`config.mk`:
```
export PLATFORM = ihp-sg13g2
export DESIGN_NAME = bcd_binary_codec
export DESIGN_NICKNAME = d
export VERILOG_FILES = /design/src/rtl/bcd_codec_pkg.sv /design/src/rtl/bcd_digit_adjust.sv /design/src/rtl/bcd_binary_codec.sv
export SDC_FILE = /design/constraint.sdc
export NUM_CORES = 1
export LEC_CHECK = 0
export BUFFER_PORTS_ARGS = -buffer_cell sg13g2_buf_2
export CAP_MARGIN = 20
export CORE_MARGIN = 35
export CORE_UTILIZATION = 58
export DETAILED_ROUTE_END_ITERATION = 8
export GPL_ROUTABILITY_DRIVEN = 0
export GPL_TIMING_DRIVEN = 0
export PLACE_DENSITY_LB_ADDON = 0.2
export SYNTH_ARGS = -nofsm -noshare
export SYNTH_HDL_FRONTEND = slang
export SYNTH_SLANG_ARGS = --single-unit
```
`constraint.sdc`:
```
create_clock -name clk_i -period 1.53 [get_ports clk_i]
set_input_delay 0.153 -clock clk_i [delete_from_list [all_inputs] [get_ports clk_i]]
set_output_delay 0.153 -clock clk_i [all_outputs]
set_load 0.02 [all_outputs]
```
`src/rtl/bcd_codec_pkg.sv`:
```
// Shared types and elaboration-time helpers for the BCD/binary codec.
// Pure definitions: no logic, no latency, no flow control.
package bcd_codec_pkg;

   typedef enum logic [1:0] {
      IDLE = 2'd0,
      RUN  = 2'd1,
      DONE = 2'd2
   } state_t;

   typedef enum logic {
      MODE_BCD2BIN = 1'b0,
      MODE_BIN2BCD = 1'b1
   } mode_t;

   localparam int MAX_DIGITS = 16;

   // Largest value representable in 'digits' BCD digits, i.e. 10^digits - 1.
   function automatic logic [63:0] pow10_minus1(input int digits);
      logic [63:0] p;
      p = 64'd1;
      for (int i = 0; i < digits; i++) p = p * 64'd10;
      return p - 64'd1;
   endfunction

   function automatic logic bcd_valid(input logic [4*MAX_DIGITS-1:0] vec, input int digits);
      logic ok;
      ok = 1'b1;
      for (int i = 0; i < MAX_DIGITS; i++) begin
         if (i < digits && vec[4*i +: 4] > 4'd9) ok = 1'b0;
      end
      return ok;
   endfunction

endpackage

```
`src/rtl/bcd_digit_adjust.sv`:
```
// Per-digit double-dabble correction: +3 when >=5 (bin->bcd), -3 when >=8 (bcd->bin).
// Combinational, zero latency, no flow control.
module bcd_digit_adjust
   import bcd_codec_pkg::*;
(
   input  logic [3:0] nibble,
   input  mode_t      mode,
   output logic [3:0] nibble_adj
);

   always_comb begin
      nibble_adj = nibble;
      if (mode == MODE_BIN2BCD && nibble >= 4'd5)
         nibble_adj = nibble + 4'd3;
      else if (mode == MODE_BCD2BIN && nibble >= 4'd8)
         nibble_adj = nibble - 4'd3;
   end

endmodule

```
`src/rtl/bcd_binary_codec.sv`:
```
// Iterative bidirectional BCD/binary converter; BIN_W+1 cycles to done_o (1 on invalid input).
// Single outstanding request: start_i is accepted only while ready_o, otherwise ignored.
module bcd_binary_codec
   import bcd_codec_pkg::*;
#(
   parameter int DIGITS = 8,
   parameter int BIN_W  = 27
) (
   input  logic                clk_i,
   input  logic                reset_ni,
   input  logic                start_i,
   input  logic                mode_i,
   input  logic [4*DIGITS-1:0] bcd_i,
   input  logic [BIN_W-1:0]    bin_i,
   output logic                ready_o,
   output logic                done_o,
   output logic                err_o,
   output logic [BIN_W-1:0]    bin_o,
   output logic [4*DIGITS-1:0] bcd_o
);

   localparam int          BCD_W   = 4 * DIGITS;
   localparam int          CNT_W   = $clog2(BIN_W + 1);
   localparam logic [63:0] BIN_MAX = pow10_minus1(DIGITS);

   generate
      if ((64'd1 << BIN_W) <= BIN_MAX) begin : g_bad_width
         $error("BIN_W too narrow to hold the largest DIGITS-digit decimal value");
      end
   endgenerate

   state_t               state_q, state_d;
   mode_t                mode_q;
   logic [BCD_W-1:0]     bcd_q, bcd_res_q;
   logic [BIN_W-1:0]     bin_q, bin_res_q;
   logic [CNT_W-1:0]     cnt_q;
   logic                 err_q;

   logic                 req_valid;
   logic                 last_step;
   logic [BCD_W+BIN_W-1:0] shr;
   logic [BCD_W-1:0]     adj_in, adj_out, step_bcd;
   logic [BIN_W-1:0]     step_bin;

   assign req_valid = (mode_i == MODE_BIN2BCD) ? (64'(bin_i) <= BIN_MAX)
                                               : bcd_valid(64'(bcd_i), DIGITS);
   assign last_step = (cnt_q == CNT_W'(1));

   // BCD->binary adjusts after the shift, binary->BCD adjusts before it.
   assign shr    = {bcd_q, bin_q} >> 1;
   assign adj_in = (mode_q == MODE_BCD2BIN) ? shr[BCD_W+BIN_W-1 -: BCD_W] : bcd_q;

   generate
      for (genvar d = 0; d < DIGITS; d++) begin : g_digit
         bcd_digit_adjust u_adj (
            .nibble     (adj_in[4*d +: 4]),
            .mode       (mode_q),
            .nibble_adj (adj_out[4*d +: 4])
         );
      end
   endgenerate

   always_comb begin
      step_bcd = adj_out;
      step_bin = shr[BIN_W-1:0];
      if (mode_q == MODE_BIN2BCD) {step_bcd, step_bin} = {adj_out, bin_q} << 1;
   end

   always_comb begin
      state_d = state_q;
      case (state_q)
         IDLE:    if (start_i) state_d = req_valid ? RUN : DONE;
         RUN:     if (last_step) state_d = DONE;
         DONE:    state_d = IDLE;
         default: state_d = IDLE;
      endcase
   end

   always_ff @(posedge clk_i or negedge reset_ni) begin
      if (!reset_ni) state_q <= IDLE;
      else           state_q <= state_d;
   end

   always_ff @(posedge clk_i or negedge reset_ni) begin
      if (!reset_ni) begin
         mode_q    <= MODE_BCD2BIN;
         bcd_q     <= '0;
         bin_q     <= '0;
         cnt_q     <= '0;
         err_q     <= 1'b0;
         bcd_res_q <= '0;
         bin_res_q <= '0;
      end else begin
         case (state_q)
            IDLE: if (start_i) begin
               mode_q <= mode_t'(mode_i);
               err_q  <= !req_valid;
               cnt_q  <= CNT_W'(BIN_W);
               if (mode_i == MODE_BIN2BCD) begin
                  bcd_q <= '0;
                  bin_q <= bin_i;
               end else begin
                  bcd_q <= bcd_i;
                  bin_q <= '0;
               end
               if (!req_valid) begin
                  if (mode_i == MODE_BIN2BCD) bcd_res_q <= '0;
                  else                        bin_res_q <= '0;
               end
            end
            RUN: begin
               bcd_q <= step_bcd;
               bin_q <= step_bin;
               cnt_q <= cnt_q - CNT_W'(1);
               if (last_step) begin
                  if (mode_q == MODE_BCD2BIN) bin_res_q <= step_bin;
                  else                        bcd_res_q <= step_bcd;
               end
            end
            default: ;
         endcase
      end
   end

   assign ready_o = (state_q == IDLE);
   assign done_o  = (state_q == DONE);
   assign err_o   = err_q;
   assign bin_o   = bin_res_q;
   assign bcd_o   = bcd_res_q;

endmodule

```
==> results.md <==
- Status: complete, but fails checks
- Failing checks: fanout limit
- Final Hold Fails: 0
- Metal2 wire length: 18,800 microns
- Drt total wl: between 30,000 and 40,000 microns
- Die Ht: ~220 microns
- Placed insts: roughly 1,000
- Net Switching: slightly below 0.006 W
- Post-Layout Cell Count: around 1,100
- Crit path launch type: register
- Port bufs: around 120
- Hold wc startpoint: bin_i[14]
- # DRC: 0
- # Max-Cap Violations: 0
- Die Area: about 0.049 sq mm
- DR WL Metal3: approximately 16,000 microns
- Setup TNS: 0 ps
- Comb power frac: between 30% and 40%
- Ratio of cells with drive above 1 in the final layout: roughly a quarter
- Pwr Total: ~0.018 W
- FMAX: 0.681 GHz
- Data arrival, critical path: between 1500 and 2000 ps
- Flops & latches, synth: approximately 130
- Yosys top cell area share: between 40% and 50%
- Effective utilization at floorplan: around 60%
- H-Tree Depth: 5
- Number of placed I/O pins: ~130
- Routed Antenna Nets: 0
- Hold depth: 3
- Crit path time final: around 1500 ps
- Register area share after synthesis: ~46%
- Worst reg2reg startpoint: state_q[0]
- Synth area leader: dfrbpq_1
- CTS clk-pin slew, worst paths: approximately 20 ps
- Row Count: 39
- GR Util All Layers: about a tenth
- Detailed Routing Iterations Pass 1: 4
- Root Driver: buf_8
- Core area: between 0.02 and 0.025 sq mm
- Via/cell ratio: between 6 and 7
- Final Setup Violations: 0
- Mean Syn Cell Area: 16.2 sq um
- Tcrit/Tclk final: a little over nine tenths
- Gate Count Post-Synth: 830
- Post-layout nets: around 1,200
- Core Util, Final: between 70% and 80%
- HPWL Detailed: approximately 28,000 microns
- Synth Warn #: 1
- Reg2Reg Depth: 11
- Static leakage: roughly 450 nW
- Synthesized area: 0.0135 sq mm
- P&R area growth vs syn: 31.9%
- Pint: between 0.01 and 0.015 W
- Slew HR: between 80% and 90%
- Diodes inserted: 0
- TritonCTS clock tree: built
- Tightest Hold Check Type: in -> reg
- Via Count: approximately 7,500
- Pin count of the biggest net entering global routing: 17
- Clock skew: 5.47 ps
- Max-slew violation count: 0
- R2r setup slk: 60 ps
- Switching power share of the total: between 30% and 40%
- First-pass GRT wire length: 54,100 microns
- Worst slew pin tran: between 300 and 400 ps
- Clock Power Share: a little under a quarter
- Max-fanout violation count: 1
- Routed len/inst: 33.1 microns
- Worst hold margin: 22.9 ps
- Num CTS Buffers: 49
- Maximum vdd drop: approximately 0.024 V
- Clock buffer depth: 3
- Critical R2R Capture: bcd_q[21]
- Cell variety after synth: 38
- GRT overflow: 0
- Power per Cell Area: between 1000 and 1500 mW/mm^2
- Endpoint of the worst hold path: bin_q[14]
- Clk Latency, worst-skew pair: between 300 and 400 ps
- Worst Path Required: between 1500 and 2000 ps
- Most area-consuming cells after synthesis: dfrbpq_1 46%, mux2_1 9.4%, nand2_1 6.7%
- Tap Cells: 0
- Metal4 routed WL: approximately 2600 microns
- Net count after synthesis: 893
- Critical Path Sink Type: register
- Clock Sinks: between 100 and 150
- Antenna violations before repair: 0
- Sequential Power Share: a little under two fifths
- Starting DRT DRC Count: between 700 and 800
- Die width: around 220 microns
- CP max FO: 8
- Critical path type: reg -> reg
- Vias in the first global route: 7,267
worst max-delay path: stages (launching register included):
cell and delay (ps):
dfrbpq_1 210, buf_8 90, buf_4 110, nor2b_2 140
buf_8 90, buf_8 90, buf_16 70, buf_4 120
buf_8 90, buf_4 120, a221oi_1 100, o21ai_1 100
kinds of logic after synthesis:
| logic type | after synthesis | synth area share, % |
|---|---|---|
| flip-flops | 127 | 46.2 |
| AND/OR/NAND/NOR | 265 | 17.3 |
| AO/OA/AOI/OAI | 244 | 17.8 |
| multiplexers | 74 | 10.0 |
| buffers and inverters | 106 | 7.16 |
| XOR/XNOR | 14 | 1.51 |
sequential cells by signal (all words and copies together), names as in the netlist:
name,cells
bcd_q,32
bin_q,27
cnt_q,5
err_o,1
mode_q,1
bcd_o,32
state_q,2
bin_o,27
cell usage after synthesis, drive strengths merged:
library cell and number:
and4 1, xor2 10, inv 29, or3 5, xnor2 4, nand3 3, buf 77, nand2b 18
a22oi 23, o21ai 94, a21o 17, and3 9, nor2 23, nand4 14, nor2b 20, a221oi 10
nor3 13, nand3b 8, and2 11, a21oi 100, nor4 10, nand2 124, dfrbpq 127, or4 1
or2 5, mux2 74
per-stage QoR:
step	worst slack, ps	instance area [sq um]
after CTS	1.95	17500
after global routing	-14.6	17700
after global placement	-451	14600
after floorplan	202	13500
final	62.2	17700
after detailed placement	-510	15200
power groups by stage:
stage	sequential [W]	combinational (W)	clock (W)
6_report	0.00699	0.00714	0.00435
5_1_grt	0.00708	0.00765	0.00453
4_1_cts	0.00697	0.00676	0.00436
3_5_place_dp	0.00699	0.00647	0
3_3_place_gp	0.00698	0.00591	0
2_1_floorplan	0.00719	0.00392	0
layout by cell type, fill, tap and decap left out, types with 5 or more instances in the layout:
| master | count |
|---|---|
| buf_4 | 20 |
| dfrbpq_1 | 125 |
| a221oi_1 | 10 |
| nand4_1 | 14 |
| buf_8 | 53 |
| a21o_1 | 17 |
| inv_1 | 28 |
| xor2_1 | 10 |
| a21oi_1 | 90 |
| buf_1 | 116 |
| nand3b_1 | 8 |
| buf_2 | 144 |
| o21ai_1 | 94 |
| and2_1 | 11 |
| nor4_1 | 8 |
| buf_16 | 18 |
| nor2b_1 | 17 |
| nor3_1 | 12 |
| mux2_1 | 70 |
| a22oi_1 | 23 |
| nand2b_1 | 16 |
| nor2_1 | 21 |
| and3_1 | 9 |
| a21oi_2 | 10 |
| or3_1 | 5 |
| nand2_1 | 123 |
| dlygate4sd3_1 | 32 |
what timing repair did:
item	CTS	global route
hold buffers	32	0
gates cloned	0	0
endpoints found under the setup margin	121	104
pin swaps	3	5
gates resized for setup	52	38
setup buffers	4	6
hold endpoints to repair	32	0
how the worst max path moves through the flow:
stage	start	endpoint	slack, ps	depth (start not counted)
after global routing	state_q[0]	bcd_o[13]	-10	9
after detailed placement	state_q[0]	bcd_o[21]	-510	11
final	state_q[0]	bcd_q[21]	60	11
after floorplan	cnt_q[1]	bcd_o[10]	200	6
after global placement	reset_ni	bcd_o[5]	-450	1
after CTS	state_q[0]	bin_o[26]	2	11
layout make-up:
type,count,area [sq um]
clock inverters,1,5.44
plain buffers,77,833
flip-flops and latches,127,6230
repair buffers,257,2690
clock buffers,49,1500
multi-input cells,597,6320
fillers,898,4690
inverters,29,161
metal layers:
metal,share of wire [%],track usage [%],vias to the layer above
Metal1,-,-,3624
Metal3,43,15.1,392
Metal5,0.0053,0,-
Metal2,50,24.7,3518
Metal4,6.9,0.673,2
No activity file was read; power rests on OpenSTA's default activity.
